`config.mk`:
```
export PLATFORM = asap7
export DESIGN_NAME = core_ex_commit_flat
export DESIGN_NICKNAME = d
export VERILOG_FILES = /design/src/rtl/core_ex_commit_pkg.sv /design/src/rtl/core_ex_commit_if.sv /design/src/rtl/core_ex_commit_skid_buf.sv /design/src/rtl/core_ex_commit.sv /design/src/flat_wrapper.sv
export SDC_FILE = /design/constraint.sdc
export NUM_CORES = 1
export LEC_CHECK = 0
export BUFFER_PORTS_ARGS = -buffer_cell BUFx2_ASAP7_75t_R
export CAP_MARGIN = 20
export CORE_ASPECT_RATIO = 1.4
export CORE_MARGIN = 1
export CORE_UTILIZATION = 35
export CORNER = TC
export CTS_CLUSTER_DIAMETER = 40
export DETAILED_ROUTE_END_ITERATION = 6
export GPL_ROUTABILITY_DRIVEN = 0
export HOLD_SLACK_MARGIN = 2.0
export PLACE_DENSITY = 0.64
export REMOVE_ABC_BUFFERS = 1
export SLEW_MARGIN = 20
export SYNTH_ARGS = -nofsm -noshare
export SYNTH_HDL_FRONTEND = slang
export SYNTH_HIERARCHICAL = 1
export SYNTH_MINIMUM_KEEP_SIZE = 0
export SYNTH_SLANG_ARGS = --single-unit
```
`constraint.sdc`:
```
# times in ps, capacitances in fF
create_clock -name clk -period 400 [get_ports clk]
set_input_delay 20 -clock clk [delete_from_list [all_inputs] [get_ports clk]]
set_output_delay 20 -clock clk [all_outputs]
set_load 2 [all_outputs]
```
`src/rtl/core_ex_commit_pkg.sv`:
```
`default_nettype none
// +----------------------------------------------------------------------+
// | core_ex_commit_pkg                                                   |
// | Shared i2d core defines: data/flag/instruction types, buffer entry.  |
// | Rev 1.0 - initial release                                            |
// +----------------------------------------------------------------------+
package core_ex_commit_pkg;

    localparam int c_reg_idx_w = 5;
    localparam int c_data_w    = 32;

    typedef logic [c_data_w-1:0]    data_t;
    typedef logic [c_reg_idx_w-1:0] reg_idx_t;

    typedef struct packed {
        logic cf;
        logic of;
        logic zf;
    } flag_t;

    typedef struct packed {
        logic [6:0] opcode;
        reg_idx_t   rd;
        reg_idx_t   rs1;
        reg_idx_t   rs2;
        logic [9:0] imm;
    } instr_t;

    typedef struct packed {
        logic     wen;
        reg_idx_t rd;
        data_t    data;
    } ex_entry_t;

    localparam flag_t c_flag_rst = '0;

    function automatic ex_entry_t make_entry(input logic wen, input reg_idx_t rd, input data_t data);
        ex_entry_t e;
        e.wen  = wen;
        e.rd   = rd;
        e.data = data;
        return e;
    endfunction

endpackage
`default_nettype wire

```
`src/rtl/core_ex_commit_if.sv`:
```
`default_nettype none
// +----------------------------------------------------------------------+
// | core_ex_commit_if                                                    |
// | EX-side, write-back and forwarding signals of the commit stage.      |
// | Rev 1.0 - initial release                                            |
// +----------------------------------------------------------------------+
interface core_ex_commit_if;
    import core_ex_commit_pkg::*;

    logic     ex_valid;
    logic     ex_ready;
    logic     ex_wen;
    reg_idx_t ex_rd;
    logic     ex_fwe;
    data_t    alu_result;
    flag_t    alu_flag;
    logic     flush;
    flag_t    flag_q;

    logic     wb_valid;
    logic     wb_ready;
    logic     wb_wen;
    reg_idx_t wb_rd;
    data_t    wb_data;

    logic     fwd_valid;
    reg_idx_t fwd_rd;
    data_t    fwd_data;

    // Upstream/downstream environment around the stage
    modport master (
        output ex_valid, ex_wen, ex_rd, ex_fwe, alu_result, alu_flag, flush, wb_ready,
        input  ex_ready, flag_q, wb_valid, wb_wen, wb_rd, wb_data,
        input  fwd_valid, fwd_rd, fwd_data
    );

    // The commit stage itself
    modport slave (
        input  ex_valid, ex_wen, ex_rd, ex_fwe, alu_result, alu_flag, flush, wb_ready,
        output ex_ready, flag_q, wb_valid, wb_wen, wb_rd, wb_data,
        output fwd_valid, fwd_rd, fwd_data
    );

endinterface
`default_nettype wire

```
`src/rtl/core_ex_commit_skid_buf.sv`:
```
`default_nettype none
// +----------------------------------------------------------------------+
// | core_skid_buf                                                        |
// | 2-entry in-order FIFO of ex_entry_t; slot 0 is always the head.      |
// | Rev 1.0 - initial release                                            |
// +----------------------------------------------------------------------+
module core_skid_buf
    import core_ex_commit_pkg::*;
#(
    parameter int DEPTH = 2
) (
    input  wire        clk,
    input  wire        rst,
    input  wire        i_push,
    input  wire        i_pop,
    input  wire        i_flush,
    input  ex_entry_t  i_entry,
    output logic [1:0] o_count,
    output logic       o_head_valid,
    output ex_entry_t  o_head,
    output ex_entry_t  o_tail
);

    generate
        if (DEPTH != 2) begin : g_depth_check
            $error("core_skid_buf supports DEPTH == 2 only");
        end
    endgenerate

    ex_entry_t r_slot0;
    ex_entry_t r_slot1;
    logic      r_vld0;
    logic      r_vld1;

    // Occupancy is contiguous: slot 1 is only valid when slot 0 is.
    always_ff @(posedge clk) begin
        if (rst) begin
            r_slot0 <= '0;
            r_slot1 <= '0;
            r_vld0  <= 1'b0;
            r_vld1  <= 1'b0;
        end else if (i_flush) begin
            r_vld0 <= 1'b0;
            r_vld1 <= 1'b0;
        end else if (i_push && i_pop) begin
            if (r_vld1) begin
                r_slot0 <= r_slot1;
                r_slot1 <= i_entry;
            end else begin
                r_slot0 <= i_entry;
            end
        end else if (i_pop) begin
            r_slot0 <= r_slot1;
            r_vld0  <= r_vld1;
            r_vld1  <= 1'b0;
        end else if (i_push) begin
            if (!r_vld0) begin
                r_slot0 <= i_entry;
                r_vld0  <= 1'b1;
            end else begin
                r_slot1 <= i_entry;
                r_vld1  <= 1'b1;
            end
        end
    end

    assign o_count      = {1'b0, r_vld0} + {1'b0, r_vld1};
    assign o_head_valid = r_vld0;
    assign o_head       = r_slot0;
    assign o_tail       = r_vld1 ? r_slot1 : r_slot0;

endmodule
`default_nettype wire

```
`src/rtl/core_ex_commit.sv`:
```
`default_nettype none
// +----------------------------------------------------------------------+
// | core_ex_commit                                                       |
// | EX commit stage: flag register, result skid buffer, operand bypass.  |
// | Forwarding built only when I2D_EX_FWD_EN is defined.                 |
// | Rev 1.0 - initial release                                            |
// +----------------------------------------------------------------------+
module core_ex_commit
    import core_ex_commit_pkg::*;
#(
    parameter int DEPTH = 2
) (
    input  wire              clk,
    input  wire              rst,
    core_ex_commit_if.slave  bus
);

    logic      w_push;
    logic      w_pop;
    logic [1:0] w_count;
    logic      w_head_valid;
    ex_entry_t w_head;
    ex_entry_t w_tail;
    ex_entry_t w_in;
    flag_t     r_flag;

    // Ready is decoded from state only, so write-back never reaches EX combinationally.
    assign bus.ex_ready = !rst && (w_count < 2'(DEPTH));
    assign w_push       = bus.ex_valid && bus.ex_ready && !bus.flush;
    assign w_pop        = w_head_valid && bus.wb_ready && !bus.flush;
    assign w_in         = make_entry(bus.ex_wen, bus.ex_rd, bus.alu_result);

    core_skid_buf #(
        .DEPTH (DEPTH)
    ) u_skid_buf (
        .clk          (clk),
        .rst          (rst),
        .i_push       (w_push),
        .i_pop        (w_pop),
        .i_flush      (bus.flush),
        .i_entry      (w_in),
        .o_count      (w_count),
        .o_head_valid (w_head_valid),
        .o_head       (w_head),
        .o_tail       (w_tail)
    );

    // Flags commit only with an accepted instruction and are never rolled back.
    always_ff @(posedge clk) begin
        if (rst) begin
            r_flag <= c_flag_rst;
        end else if (w_push && bus.ex_fwe) begin
            r_flag <= bus.alu_flag;
        end
    end

    assign bus.flag_q   = r_flag;
    assign bus.wb_valid = w_head_valid;
    assign bus.wb_wen   = w_head.wen;
    assign bus.wb_rd    = w_head.rd;
    assign bus.wb_data  = w_head.data;

`ifdef I2D_EX_FWD_EN
    logic     w_fwd_nxt_valid;
    reg_idx_t w_fwd_nxt_rd;
    data_t    w_fwd_nxt_data;
    logic     r_fwd_valid;
    reg_idx_t r_fwd_rd;
    data_t    r_fwd_data;

    // Look ahead to the post-edge buffer contents so the bypass outputs are registered.
    always_comb begin
        w_fwd_nxt_valid = 1'b0;
        w_fwd_nxt_rd    = '0;
        w_fwd_nxt_data  = '0;
        if (!w_pop) begin
            if (w_count != 2'd0 && w_head.wen) begin
                w_fwd_nxt_valid = 1'b1;
                w_fwd_nxt_rd    = w_head.rd;
                w_fwd_nxt_data  = w_head.data;
            end
            if (w_count != 2'd0 && w_tail.wen) begin
                w_fwd_nxt_valid = 1'b1;
                w_fwd_nxt_rd    = w_tail.rd;
                w_fwd_nxt_data  = w_tail.data;
            end
        end else if (w_count == 2'd2 && w_tail.wen) begin
            w_fwd_nxt_valid = 1'b1;
            w_fwd_nxt_rd    = w_tail.rd;
            w_fwd_nxt_data  = w_tail.data;
        end
        if (w_push && bus.ex_wen) begin
            w_fwd_nxt_valid = 1'b1;
            w_fwd_nxt_rd    = bus.ex_rd;
            w_fwd_nxt_data  = bus.alu_result;
        end
    end

    always_ff @(posedge clk) begin
        if (rst || bus.flush) begin
            r_fwd_valid <= 1'b0;
            r_fwd_rd    <= '0;
            r_fwd_data  <= '0;
        end else begin
            r_fwd_valid <= w_fwd_nxt_valid;
            r_fwd_rd    <= w_fwd_nxt_rd;
            r_fwd_data  <= w_fwd_nxt_data;
        end
    end

    assign bus.fwd_valid = r_fwd_valid;
    assign bus.fwd_rd    = r_fwd_rd;
    assign bus.fwd_data  = r_fwd_data;
`else
    logic w_unused_tail;
    assign w_unused_tail = ^w_tail;
    assign bus.fwd_valid = 1'b0;
    assign bus.fwd_rd    = '0;
    assign bus.fwd_data  = '0;
`endif

endmodule
`default_nettype wire

```
`src/flat_wrapper.sv`:
```
// flat-port wrapper written by rule: the top's interface ports become plain ports
module core_ex_commit_flat import core_ex_commit_pkg::*;
#(
    parameter int DEPTH = 2
)
  (clk, rst, bus_ex_valid, bus_ex_wen, bus_ex_rd, bus_ex_fwe, bus_alu_result, bus_alu_flag, bus_flush, bus_wb_ready, bus_ex_ready, bus_flag_q, bus_wb_valid, bus_wb_wen, bus_wb_rd, bus_wb_data, bus_fwd_valid, bus_fwd_rd, bus_fwd_data);
  core_ex_commit_if bus_i ();
  input  wire clk;
  input  wire rst;
  input wire logic [$bits(bus_i.ex_valid)-1:0] bus_ex_valid;
  input wire logic [$bits(bus_i.ex_wen)-1:0] bus_ex_wen;
  input wire logic [$bits(bus_i.ex_rd)-1:0] bus_ex_rd;
  input wire logic [$bits(bus_i.ex_fwe)-1:0] bus_ex_fwe;
  input wire logic [$bits(bus_i.alu_result)-1:0] bus_alu_result;
  input wire logic [$bits(bus_i.alu_flag)-1:0] bus_alu_flag;
  input wire logic [$bits(bus_i.flush)-1:0] bus_flush;
  input wire logic [$bits(bus_i.wb_ready)-1:0] bus_wb_ready;
  output wire logic [$bits(bus_i.ex_ready)-1:0] bus_ex_ready;
  output wire logic [$bits(bus_i.flag_q)-1:0] bus_flag_q;
  output wire logic [$bits(bus_i.wb_valid)-1:0] bus_wb_valid;
  output wire logic [$bits(bus_i.wb_wen)-1:0] bus_wb_wen;
  output wire logic [$bits(bus_i.wb_rd)-1:0] bus_wb_rd;
  output wire logic [$bits(bus_i.wb_data)-1:0] bus_wb_data;
  output wire logic [$bits(bus_i.fwd_valid)-1:0] bus_fwd_valid;
  output wire logic [$bits(bus_i.fwd_rd)-1:0] bus_fwd_rd;
  output wire logic [$bits(bus_i.fwd_data)-1:0] bus_fwd_data;
  assign bus_i.ex_valid = bus_ex_valid;
  assign bus_i.ex_wen = bus_ex_wen;
  assign bus_i.ex_rd = bus_ex_rd;
  assign bus_i.ex_fwe = bus_ex_fwe;
  assign bus_i.alu_result = bus_alu_result;
  assign bus_i.alu_flag = bus_alu_flag;
  assign bus_i.flush = bus_flush;
  assign bus_i.wb_ready = bus_wb_ready;
  assign bus_ex_ready = bus_i.ex_ready;
  assign bus_flag_q = bus_i.flag_q;
  assign bus_wb_valid = bus_i.wb_valid;
  assign bus_wb_wen = bus_i.wb_wen;
  assign bus_wb_rd = bus_i.wb_rd;
  assign bus_wb_data = bus_i.wb_data;
  assign bus_fwd_valid = bus_i.fwd_valid;
  assign bus_fwd_rd = bus_i.fwd_rd;
  assign bus_fwd_data = bus_i.fwd_data;
  core_ex_commit #(.DEPTH(DEPTH)) u_core (.clk(clk), .rst(rst), .bus(bus_i));
endmodule
```
== After elaboration in Yosys (flattened, before gate mapping) ==
Cells that the tools add are included.

* Register bits after elaboration: 81
* Input port bits: 47

* Add/subtract/negate cells: 1
* $lt $le $gt $ge: 1
* Eq/ne operators: 3
* Muxes and demuxes: 15
* Bitwise operators: 2
* Reductions and logical operators: 19

{| class="wikitable"
|+ Operator list
! kind !! number
|-
| 38-bit two-way mux || 10
|-
| 2-bit nonzero test || 4
|-
| 1-bit logical AND || 7
|-
| 3-bit AND reduction || 2
|-
| 1-bit two-way mux || 5
|-
| 5-bit AND reduction || 1
|-
| 3-bit by 2-bit inequality test with 1-bit output, second input constant || 1
|-
| 3-bit nonzero test || 1
|-
| 1-bit by 1-bit adder with 2-bit output || 1
|-
| 1-bit zero test || 2
|-
| 2-bit less-than comparator, second input constant || 1
|-
| 2-bit by 1-bit inequality test with 1-bit output, second input constant || 1
|-
| 2-bit inequality test, second input constant || 1
|-
| 1-bit inverter || 2
|-
| 2-bit AND reduction || 1
|-
| 2-bit OR reduction || 1
|}

== Logic depth before layout (Yosys ltp) ==
Gate-level depths: netlist of the first run.

* Depth in word-level cells: 8
* Gate-level depth with buffers: 11
* Gate-level depth less buffers: 7

== Modules after synthesis ==
Netlist of the first run, hierarchy kept.

{| class="wikitable"
|+ Modules (own cells, without submodules)
! module !! times used !! cells each !! area each (µm²) !! seq. area each (µm²)
|-
| core_skid_buf || 1 || 483 || 58.145 || 22.745
|-
| core_ex_commit || 1 || 61 || 5.307 || 0.875
|}

== Worst setup path before layout of the first run ==
OpenSTA, ideal clock, no wires.

* Path kind: flip-flop to flip-flop
* Start point: register u_core.u_skid_buf.r_vld1
* End point: register u_core.u_skid_buf.r_slot0, in the netlist u_core/u_skid_buf/o_head[16]
* Arrival time: 315.1 ps
* Setup slack: 64.4 ps
* Cell stages (with the launch flop): 12
* Buffers on the path: 4
* Period minus slack after synthesis: 335.6 ps
* Cells stage by stage: DFFHQNx1 -> BUFx6f -> BUFx2 -> NOR2x1 -> NOR2x2 -> AND3x1 -> INVx2 -> OA21x2 -> NOR2x1 -> BUFx3 -> BUFx3 -> AO32x1

* Cells in the longest elaborated chain, start to end: 8

{| class="wikitable"
|+ RTL lines
! what !! line !! source
|-
| start: declaration || core_ex_commit_skid_buf.sv:33 || <nowiki>logic r_vld1;</nowiki>
|-
| start signal: assignment || core_ex_commit_skid_buf.sv:41 || <nowiki>r_vld1 <= 1'b0;</nowiki>
|-
| start signal: assignment || core_ex_commit_skid_buf.sv:44 || <nowiki>r_vld1 <= 1'b0;</nowiki>
|-
| start signal: assignment || core_ex_commit_skid_buf.sv:55 || <nowiki>r_vld1 <= 1'b0;</nowiki>
|-
| 1-bit by 1-bit adder with 2-bit output (*) || core_ex_commit_skid_buf.sv:67 || <nowiki>assign o_count = {1'b0, r_vld0} + {1'b0, r_vld1};</nowiki>
|-
| net u_core.w_count[1] || core_ex_commit.sv:20 || <nowiki>logic [1:0] w_count;</nowiki>
|-
| 2-bit less-than comparator (*) || core_ex_commit.sv:28 || <nowiki>assign bus.ex_ready = !rst && (w_count < 2'(DEPTH));</nowiki>
|-
| 1-bit logical AND (*) || core_ex_commit.sv:28 ||
|-
| net bus_ex_ready || flat_wrapper.sv:18 || <nowiki>output wire logic [$bits(bus_i.ex_ready)-1:0] bus_ex_ready;</nowiki>
|-
| 1-bit logical AND (*) (2 in a row) || core_ex_commit.sv:29 || <nowiki>assign w_push = bus.ex_valid && bus.ex_ready && !bus.flush;</nowiki>
|-
| net u_core.w_push || core_ex_commit.sv:18 || <nowiki>logic w_push;</nowiki>
|-
| 1-bit logical AND || core_ex_commit_skid_buf.sv:45 || <nowiki>end else if (i_push && i_pop) begin</nowiki>
|-
| 3-bit by 2-bit inequality test with 1-bit output (no line) or 3-bit nonzero test (tied branches) || -- ||
|-
| 3-bit AND reduction (no line) || -- ||
|-
| end signal: assignment || core_ex_commit_skid_buf.sv:47 || <nowiki>r_slot0 <= r_slot1;</nowiki>
|-
| end signal: assignment || core_ex_commit_skid_buf.sv:50 || <nowiki>r_slot0 <= i_entry;</nowiki>
|-
| end signal: assignment || core_ex_commit_skid_buf.sv:53 || <nowiki>r_slot0 <= r_slot1;</nowiki>
|-
| end: declaration || core_ex_commit_skid_buf.sv:30 || <nowiki>ex_entry_t r_slot0;</nowiki>
|}

The timed path passes the listed nets; every way through them passes the cells marked *.
A chain may end at the register's enable or synchronous reset.

== Final worst setup path of the first run ==
* Start point: register u_core.u_skid_buf.r_vld1
* End point: register u_core.u_skid_buf.r_slot0, in the netlist u_core/u_skid_buf/o_head[31]

* Cells in the longest elaborated chain, start to end: 8

{| class="wikitable"
|+ RTL lines
! what !! line
|-
| 1-bit by 1-bit adder with 2-bit output (*) || core_ex_commit_skid_buf.sv:67
|-
| net u_core.w_count[1] || core_ex_commit.sv:20
|-
| 2-bit less-than comparator (*) || core_ex_commit.sv:28
|-
| 1-bit logical AND (*) || core_ex_commit.sv:28
|-
| 1-bit logical AND (*) (2 in a row) || core_ex_commit.sv:29
|-
| net u_core.w_push || core_ex_commit.sv:18
|-
| 1-bit logical AND || core_ex_commit_skid_buf.sv:45
|-
| 3-bit by 2-bit inequality test with 1-bit output (no line) or 3-bit nonzero test (tied branches) || --
|-
| 3-bit AND reduction (no line) || --
|}

Marked as above.

==> flow_summary.ini, run 1 <==
[placement]
io_buffers = 89
hpwlAfterDp_um = 737
post-place-ws_ps = 70.2

[power]
p_seq_share_pct = 53.8
intPower_uw = 348
p_clk_share_pct = 34.3
p_leak_uw = 0.0635
p_sw_share_pct = 23.4
ir_drop_v = 0.00286
p_per_area_nw_per_um2 = 6730
p_total_uw = 455
p_switching_uw = 107
comb_power_share_pct = 11.9

[finish]
num-fill-cells = 861
finalNetCount = 644
drive_gt1_share_pct = 43.9
antennaDiodeCount = 0
ff_latch_area_um2 = 23.6
multi_input_area_um2 = 21.7
areaGrowthSynthToFinish_pct = 21.6

[worst_setup_path]
rr_worst_depth = 7
path_cells = NOR2x1 -> NOR2x2 -> AND3x1 -> INVx2 -> OA21x2 -> OA21x2 -> AO32x1
required_ps = 457
cp_slowest_stage_delay_ps = 75
end_kind = flop
cp_max_fo = 38
startpoint_type = flop
crit_top_cell = OA21x2
arrival_ps = 394
path_class = reg2reg
worst_path_max_delay_cell = DFFHQNx1

[detailed_routing]
drt-m2-wl_um = 437
routed-wl-m4_um = 94
drc_errors = 0
finalWirelength_um = 1140
drt_first_iter_violations = 111
firstDrtPassIters = 3
drt-wirelength-per-cell_um = 1.61
wl_m3_um = 551
avgViaCountPerCell = 5.83
vias = 4137
ant_nets = 0

[yosys]
syn_area_per_cell_um2 = 0.121
syn_inst = 461
synth_area_um2 = 55.7
yosys_warnings = 34

[clock_tree]
cts_buffer_depth = 2
clk_latency_ps = 63
htree_num_levels = 3
postCtsSetupBuffers = 0
path_clk_slew_ps = 25
cts_tree = built
clock-sinks = 81
clockRootBuffer = BUFx4
numCtsBuffers = 9

[timing]
relSlewSlack_pct = 56.4
setup-violations-final = 0
rsz0062_at_grt = false
finalCritPeriodShare_pct = 84.3
layout_setup_ws_ps = 62.9
finalHoldViolCount = 0
maxClockFrequency_ghz = 2.97
whs_ps = 5.40
min_period_ps = 337
fin_worst_skew_ps = 4.15
tightest_slew_ps = 139
drv_slew = 0

[global_route]
grt.overflow.total = 0
use_m4_pct = 2.44
top_usage_layer = M3
grt_first_pass_wirelength_um = 1850
grt_max_degree = 77
m2_usage_pct = 13.3
grt_use_m3_pct = 13.4
grt_pass1_vias = 4193
gr-usage-all-layers_pct = 6.55

[die]
fp.dieH_um = 16.9
die_area_um2 = 214
std_cell_rows = 54
initial_core_util_pct = 36.1
ioPinCount = 128
core_um2 = 154
die_w_um = 12.7

[run_status]
status = finished, final reports clean

[job]
cap_violations = 0

[hold_path]
hold_depth = 3
hp-class = in2reg
==> state kept, by name, indices dropped and copies added, names as in the netlist <==
name	cells
u_core/u_skid_buf/r_vld1	1
u_core/u_skid_buf/r_slot1	38
u_core/u_skid_buf/o_head_valid	1
u_core/bus.flag_q	3
u_core/u_skid_buf/o_head	38
==> repair_timing <==
action,4_1_cts,5_1_grt
hold buffers,49,17
gates resized for setup,0,0
hold endpoints to repair,76,17
==> metal layers <==
layer | share of wire, % | vias to the layer above
M1 | - | 1713
M2 | 38 | 2151
M3 | 48 | 208
M4 | 8.2 | 65
M5 | 4.9 | 0
M6 | 0 | 0
M7 | 0 | -
==> power groups by stage <==
stage / Sequential, uW / Combinational, uW / Clock [uW]
final: 245 / 54.2 / 156
after global routing: 245 / 57.4 / 166
after CTS: 245 / 51.5 / 160
after detailed placement: 255 / 43.8 / 0
after global placement: 255 / 43.4 / 0
after floorplan: 255 / 26.9 / 0
==> per-stage QoR <==
step,instance area (um^2),TNS (ps),instances,util (%)
3_5_place_dp,61.1,0,628,39.6
6_report,67.7,0,709,43.8
3_3_place_gp,61.1,0,628,39.6
2_1_floorplan,50.9,-5594,425,-
4_1_cts,66.4,0,692,43.0
5_1_grt,67.7,0,709,43.8
==> cells in the final DEF, fill, tap and decap left out <==
cell type  instances
TIELOx1           38
OA21x2             3
AND5x1             3
OA211x2           38
NAND2x1           40
AO32x1            38
DFFHQNx1          81
MAJx2              1
INVx1             84
AO21x2             3
AOI21x1            2
INVx2              2
AND3x1             2
OR5x1              1
OR3x1              2
INVx3              2
NOR2x1             6
BUFx4              9
NOR2x2             1
BUFx2            157
OR2x2             39
BUFx10             3
BUFx6f             1
AO21x1            40
BUFx3              5
==> path summary, 6_finish.rpt <==
kind                                                end  slack (ps)                                       from
min          u_core/u_skid_buf/r_slot1[22]$_SDFFE_PP0P_           5                         bus_alu_result[22]
min reg2reg   u_core/u_skid_buf/o_head[25]$_SDFFE_PP0P_          63  u_core/u_skid_buf/o_head[25]$_SDFFE_PP0P_
max reg2reg   u_core/u_skid_buf/o_head[31]$_SDFFE_PP0P_          63      u_core/u_skid_buf/r_vld1$_SDFFE_PP0P_
max           u_core/u_skid_buf/o_head[31]$_SDFFE_PP0P_          63      u_core/u_skid_buf/r_vld1$_SDFFE_PP0P_
==> final cells by class <==
cell class	count	share of cell area [%]
tie cells	38	2.46
clock inverters	1	0.108
repair buffers	161	17.6
inverters	87	5.71
well taps	108	4.65
flip-flops and latches	81	34.9
clock buffers	14	2.48
multi-input cells	219	32.1
==> critical path: cells and delay by family (launching register included) <==
family	cells	cell delay, ps
compound gates	3	149
simple gates	3	84
flops	1	75
buf+inv	1	18
No activity file was read; power rests on OpenSTA's default activity.
==> run 2, diff against run 1 <==
--- a/config.mk
+++ b/config.mk
@@ -15,7 +15,7 @@
 export DETAILED_ROUTE_END_ITERATION = 6
 export GPL_ROUTABILITY_DRIVEN = 0
 export HOLD_SLACK_MARGIN = 2.0
-export PLACE_DENSITY = 0.64
+export PLACE_DENSITY = 0.66
 export REMOVE_ABC_BUFFERS = 1
 export SLEW_MARGIN = 20
 export SYNTH_ARGS = -nofsm -noshare
==> constraint.sdc (replaced) <==
# times in ps, capacitances in fF
create_clock -name clk -period 280 [get_ports clk]
set_input_delay 14 -clock clk [delete_from_list [all_inputs] [get_ports clk]]
set_output_delay 14 -clock clk [all_outputs]
set_load 2 [all_outputs]
==> run 2 against run 1 <==
Register-to-register slack worse by 57 ps. Setup slack worse by 57 ps. Maximum frequency up 23%. Flip-flop and latch count unchanged. Non-clock buffer count up 47. Combinational power up 69%. Sequential share of layout area down 2.4 points. Final cell count up 6.8%. Cell area up 7.3%. Clock skew down 0.13 ps. Global-route usage up 0.30 points. Critical path type unchanged. Largest cell class unchanged.
==> flow_summary.ini, run 2 (synthesized netlist as in run 1, its figures left out) <==
[clock_tree]
cts_tree = built
cts_buffer_depth = 2
path_clk_slew_ps = 25
htree_num_levels = 3
clock-sinks = 81
clk_latency_ps = 64
clockRootBuffer = BUFx4
numCtsBuffers = 9

[global_route]
grt_pass1_vias = 4350
grt_use_m3_pct = 13.9
top_usage_layer = M3
use_m4_pct = 3.21
grt_first_pass_wirelength_um = 1930
m2_usage_pct = 13.6
grt_max_degree = 44
grt.overflow.total = 0
gr-usage-all-layers_pct = 6.84

[worst_setup_path]
crit_top_cell = OA21x2
path_class = reg2reg
path_delay_family = compound AO/OA/AOI/OAI gates
arrival_ps = 334
path_cells = NOR2x1 -> NOR2x2 -> AND3x4 -> INVx3 -> OA21x2 -> OA21x2 -> BUFx6f -> AO32x1
startpoint_type = flop
rrSetupSlack_ps = 6
path_buf_inv = 2
cp_slowest_stage_delay_ps = 60
cp_max_fo = 8
worst_path_max_delay_cell = DFFHQNx1
required_ps = 340
end_kind = flop

[detailed_routing]
drc_errors = 0
avgViaCountPerCell = 5.82
drt-wirelength-per-cell_um = 1.71
firstDrtPassIters = 3
vias = 4405
ant_nets = 0
finalWirelength_um = 1300
drt_first_iter_violations = 83

[placement]
io_buffers = 89
hpwlAfterDp_um = 803

[run_status]
status = finished, final reports clean

[timing]
min_period_ps = 274
drv_slew = 0
whs_ps = 6.61
tightest_slew_ps = 76.9
finalHoldViolCount = 0
fin_worst_skew_ps = 4.02
finalCritPeriodShare_pct = 97.9
setup-violations-final = 0
relSlewSlack_pct = 76.0
maxClockFrequency_ghz = 3.65

[finish]
num-fill-cells = 842
multi_input_area_um2 = 22.0
drive_gt1_share_pct = 48.4
final_cell_mix = BUFx2 (180), INVx1 (84), DFFHQNx1 (81)
antennaDiodeCount = 0
ff_latch_area_um2 = 23.6
post-route-util_pct = 47.0
areaGrowthSynthToFinish_pct = 30.4
final_common_cell = BUFx2
finalNetCount = 691

[die]
core_um2 = 154
std_cell_rows = 54
die_w_um = 12.7
ioPinCount = 128
initial_core_util_pct = 36.1
fp.dieH_um = 16.9
die_area_um2 = 214

[job]
cap_violations = 0

[power]
p_per_area_nw_per_um2 = 8930
p_leak_uw = 0.0720
ir_drop_v = 0.00324
p_total_uw = 649

[hold_path]
hp-class = in2reg
-- run 2: layer usage --
layer / vias to the layer above / wire length (um)
M1: 1808 / -
M2: 2260 / 496
M3: 265 / 627
M4: 72 / 114
M5: 0 / 59
M6: 0 / 0
M7: - / 0
-- run 2: final cells by class --
| cell class | count | area share [%] |
|---|---|---|
| Sequential cell | 81 | 32.5 |
| Tap cell | 108 | 4.34 |
| Tie cell | 38 | 2.29 |
| Clock inverter | 4 | 0.442 |
| Timing Repair Buffer | 208 | 23.0 |
| Inverter | 87 | 5.34 |
| Clock buffer | 12 | 1.75 |
| Multi-Input combinational cell | 219 | 30.3 |
-- run 2: metrics by stage --
stage,cells,setup WS [ps],instance area [um^2],setup TNS (ps)
floorplan,425,-213,50.9,-14714
global placement,639,-6.31,62.7,-95.2
detailed placement,639,-13.7,62.7,-314
CTS,743,3.60,70.8,0
global route,757,-1.41,72.6,-5.26
finish,757,5.98,72.6,0
-- run 2: worst register-to-register path, stage delays in order, from the launching register on --
cell and delay (ps):
DFFHQNx1 60, NOR2x1 24, NOR2x2 15, AND3x4 30, INVx3 12, OA21x2 27
OA21x2 39, BUFx6f 28, AO32x1 34
-- run 2: path summary, 6_finish.rpt --
path | from | endpoint | cells past startpoint
max | u_core/u_skid_buf/r_vld1$_SDFFE_PP0P_ | u_core/u_skid_buf/o_head[0]$_SDFFE_PP0P_ | 8
min | rst | u_core/u_skid_buf/o_head_valid$_SDFFE_PP0P_ | 4
max reg2reg | u_core/u_skid_buf/r_vld1$_SDFFE_PP0P_ | u_core/u_skid_buf/o_head[0]$_SDFFE_PP0P_ | 8
min reg2reg | u_core/u_skid_buf/o_head[5]$_SDFFE_PP0P_ | u_core/u_skid_buf/o_head[5]$_SDFFE_PP0P_ | 2
-- run 2: timing repair --
action                     in CTS  in global routing
setup endpoints to repair      38                 73
hold endpoints to repair       81                  1
hold buffers                   88                  1
setup buffers                   0                  6
gates cloned                    0                  7
gates resized for setup         2                 20
pin swaps                       0                  3
-- run 2: power breakdown --
group / switching [uW] / total, uW / internal, uW / leakage (uW)
registers: 1.89 / 350 / 348 / 0.0178
clock network: 121 / 208 / 86.3 / 0.00188
logic: 42.6 / 91.4 / 48.7 / 0.0524
==> run 3, diff against run 2 <==
--- a/config.mk
+++ b/config.mk
@@ -15,7 +15,6 @@
 export DETAILED_ROUTE_END_ITERATION = 6
 export GPL_ROUTABILITY_DRIVEN = 0
 export HOLD_SLACK_MARGIN = 2.0
-export PLACE_DENSITY = 0.66
 export REMOVE_ABC_BUFFERS = 1
 export SLEW_MARGIN = 20
 export SYNTH_ARGS = -nofsm -noshare
==> run 3 against run 2 <==
The flow now finishes with violations (setup timing). Register-to-register slack lost 8 ps. Critical endpoint is now u_core/u_skid_buf/r_slot1[11]$_SDFFE_PP0P_. Worst hold slack better by 1.3 ps. Largest cell class unchanged. Non-clock buffer count decreased by 1. First-iteration DRC count up 37%. Maximum frequency down 3.0%. Final cell count is 0.40% lower. Combinational power decreased by 3.7%.
==> flow_summary.ini, run 3 (synthesized netlist as in run 1, its figures left out) <==
[run_status]
status = finished with violations
violations = setup timing

[timing]
drv_slew = 0
setup-violations-final = 8
whs_ps = 7.90
fin_worst_skew_ps = 4.17
layout_setup_ws_ps = -2.50
finalHoldViolCount = 0
finalCritPeriodShare_pct = 101
tightest_slew_ps = 79.9
min_period_ps = 283
rsz0062_at_grt = true
relSlewSlack_pct = 75.0
maxClockFrequency_ghz = 3.54

[die]
die_area_um2 = 214
die_w_um = 12.7
std_cell_rows = 54
ioPinCount = 128
initial_core_util_pct = 36.1
fp.dieH_um = 16.9
core_um2 = 154

[clock_tree]
htree_num_levels = 3
cts_tree = built
path_clk_slew_ps = 24
numCtsBuffers = 9
cts_buffer_depth = 2
clock-sinks = 81
clockRootBuffer = BUFx4
clk_latency_ps = 64

[worst_setup_path]
path_delay_family = simple AND/OR/NAND/NOR gates
rr_worst_depth = 8
path_class = reg2reg
cp_max_fo = 38
required_ps = 338
worst_path_max_delay_cell = DFFHQNx1
cp_slowest_stage_delay_ps = 63
startpoint_type = flop
reg2reg_from = u_core/u_skid_buf/o_head_valid$_SDFFE_PP0P_
end_kind = flop
r2r-end = u_core/u_skid_buf/r_slot1[11]$_SDFFE_PP0P_
path_buf_inv = 2
rrSetupSlack_ps = -3
crit_top_cell = NOR2x1
arrival_ps = 340
path_cells = NOR2x1 -> NOR2x2 -> AND3x4 -> INVx3 -> NOR2x1 -> BUFx10 -> AO21x1 -> OA211x2

[finish]
final_cell_mix = BUFx2 (178), INVx1 (84), DFFHQNx1 (81)
finalNetCount = 690
design_area_um2 = 73.2
post-route-util_pct = 47.4
final_cells = 754
areaGrowthSynthToFinish_pct = 31.5
final_common_cell = BUFx2
antennaDiodeCount = 0
drive_gt1_share_pct = 48.1

[placement]
io_buffers = 89
hpwlAfterDp_um = 830
post-place-ws_ps = -10.9
placed_cell_area_um2 = 63.6
dp.cells = 646

[power]
p_sw_share_pct = 22.6
p_seq_share_pct = 50.5
ir_drop_v = 0.00315
intPower_uw = 536
comb_power_share_pct = 12.7
p_clk_share_pct = 36.8
p_leak_uw = 0.0742
p_switching_uw = 156
p_per_area_nw_per_um2 = 9460

[detailed_routing]
wl_m3_um = 620
drt-m2-wl_um = 458
finalWirelength_um = 1240
drc_errors = 0
drt_first_iter_violations = 114
ant_nets = 0
avgViaCountPerCell = 5.81
firstDrtPassIters = 4
routed-wl-m4_um = 107
drt-wirelength-per-cell_um = 1.65
vias = 4383

[hold_path]
hold_path_end = u_core/u_skid_buf/o_head_valid$_SDFFE_PP0P_
hp-start = rst
hold_depth = 4
hp-class = in2reg

[global_route]
grt.overflow.total = 0
gr-usage-all-layers_pct = 7.03
grt_first_pass_wirelength_um = 1970
grt_max_degree = 39
grt_pass1_vias = 4447

[job]
cap_violations = 0
-- run 3: changes by cell type in the layout (fill, tap and decap cells not counted) --
| cell | previous run | this run |
|---|---|---|
| BUFx6f | 12 | 15 |
| BUFx24 | 0 | 1 |
| INVx3 | 5 | 2 |
| BUFx4f | 2 | 3 |
| BUFx3 | 12 | 8 |
| INVx5 | 1 | 0 |
| BUFx10 | 4 | 6 |
| BUFx2 | 180 | 178 |
-- run 3: layout make-up --
cell class / count / area [um^2]
tap: 108 / 3.15
tie: 38 / 1.66
sequential: 81 / 23.6
multi-input combinational: 219 / 22.0
fill: 830 / 81.1
clock buffer: 14 / 2.04
inverter: 87 / 3.88
timing repair buffer: 207 / 16.9
-- run 3: stage by stage --
step                TNS [ps]  power, uW
floorplan             -14714        403
global placement       -10.6        431
detailed placement      -260        431
CTS                        0        695
global route           -2.53        709
finish                 -10.5        692
-- run 3: timing repair --
action,4_1_cts,5_1_grt
setup endpoints to repair,70,66
pin swaps,1,2
setup buffers,1,2
cloned,3,0
hold buffers,88,0
endpoints found under the hold margin,81,0
gates resized for setup,8,6
-- run 3: power by group through the flow --
| stage | sequential, uW | clock (uW) | combinational (uW) |
|---|---|---|---|
| 2_1_floorplan | 364 | 0 | 38.4 |
| 3_3_place_gp | 365 | 0 | 66.0 |
| 3_5_place_dp | 365 | 0 | 66.6 |
| 4_1_cts | 350 | 259 | 87.1 |
| 5_1_grt | 350 | 267 | 92.7 |
| 6_report | 350 | 255 | 88.0 |
-- run 3: worst max-delay path by stage --
stage,start,to,cells past startpoint
after global routing,u_core/u_skid_buf/o_head_valid$_SDFFE_PP0P_,u_core/u_skid_buf/o_head[11]$_SDFFE_PP0P_,10
final,u_core/u_skid_buf/o_head_valid$_SDFFE_PP0P_,u_core/u_skid_buf/r_slot1[11]$_SDFFE_PP0P_,8
after floorplan,u_core/u_skid_buf/o_head_valid$_SDFFE_PP0P_,u_core/u_skid_buf/o_head[0]$_SDFFE_PP0P_,6
after detailed placement,u_core/u_skid_buf/o_head_valid$_SDFFE_PP0P_,u_core/u_skid_buf/o_head[8]$_SDFFE_PP0P_,8
after global placement,u_core/u_skid_buf/o_head_valid$_SDFFE_PP0P_,u_core/u_skid_buf/o_head[31]$_SDFFE_PP0P_,9
after CTS,u_core/u_skid_buf/o_head_valid$_SDFFE_PP0P_,u_core/u_skid_buf/o_head[31]$_SDFFE_PP0P_,8
-- run 3: worst reg2reg max path, stage by stage, from the launching register on --
cell      delay (ps)
DFFHQNx1          63
NOR2x1            26
NOR2x2            15
AND3x4            33
INVx3             13
NOR2x1            18
BUFx10            34
AO21x1            41
OA211x2           35
-- run 3: metal layers --
metal	up-vias	share of wire (%)	track usage (%)
M7	-	0	0
M6	0	0	0
M5	0	4.4	2.68
M4	71	8.6	2.62
M3	243	50	15.1
M2	2265	37	13.7
M1	1804	-	-
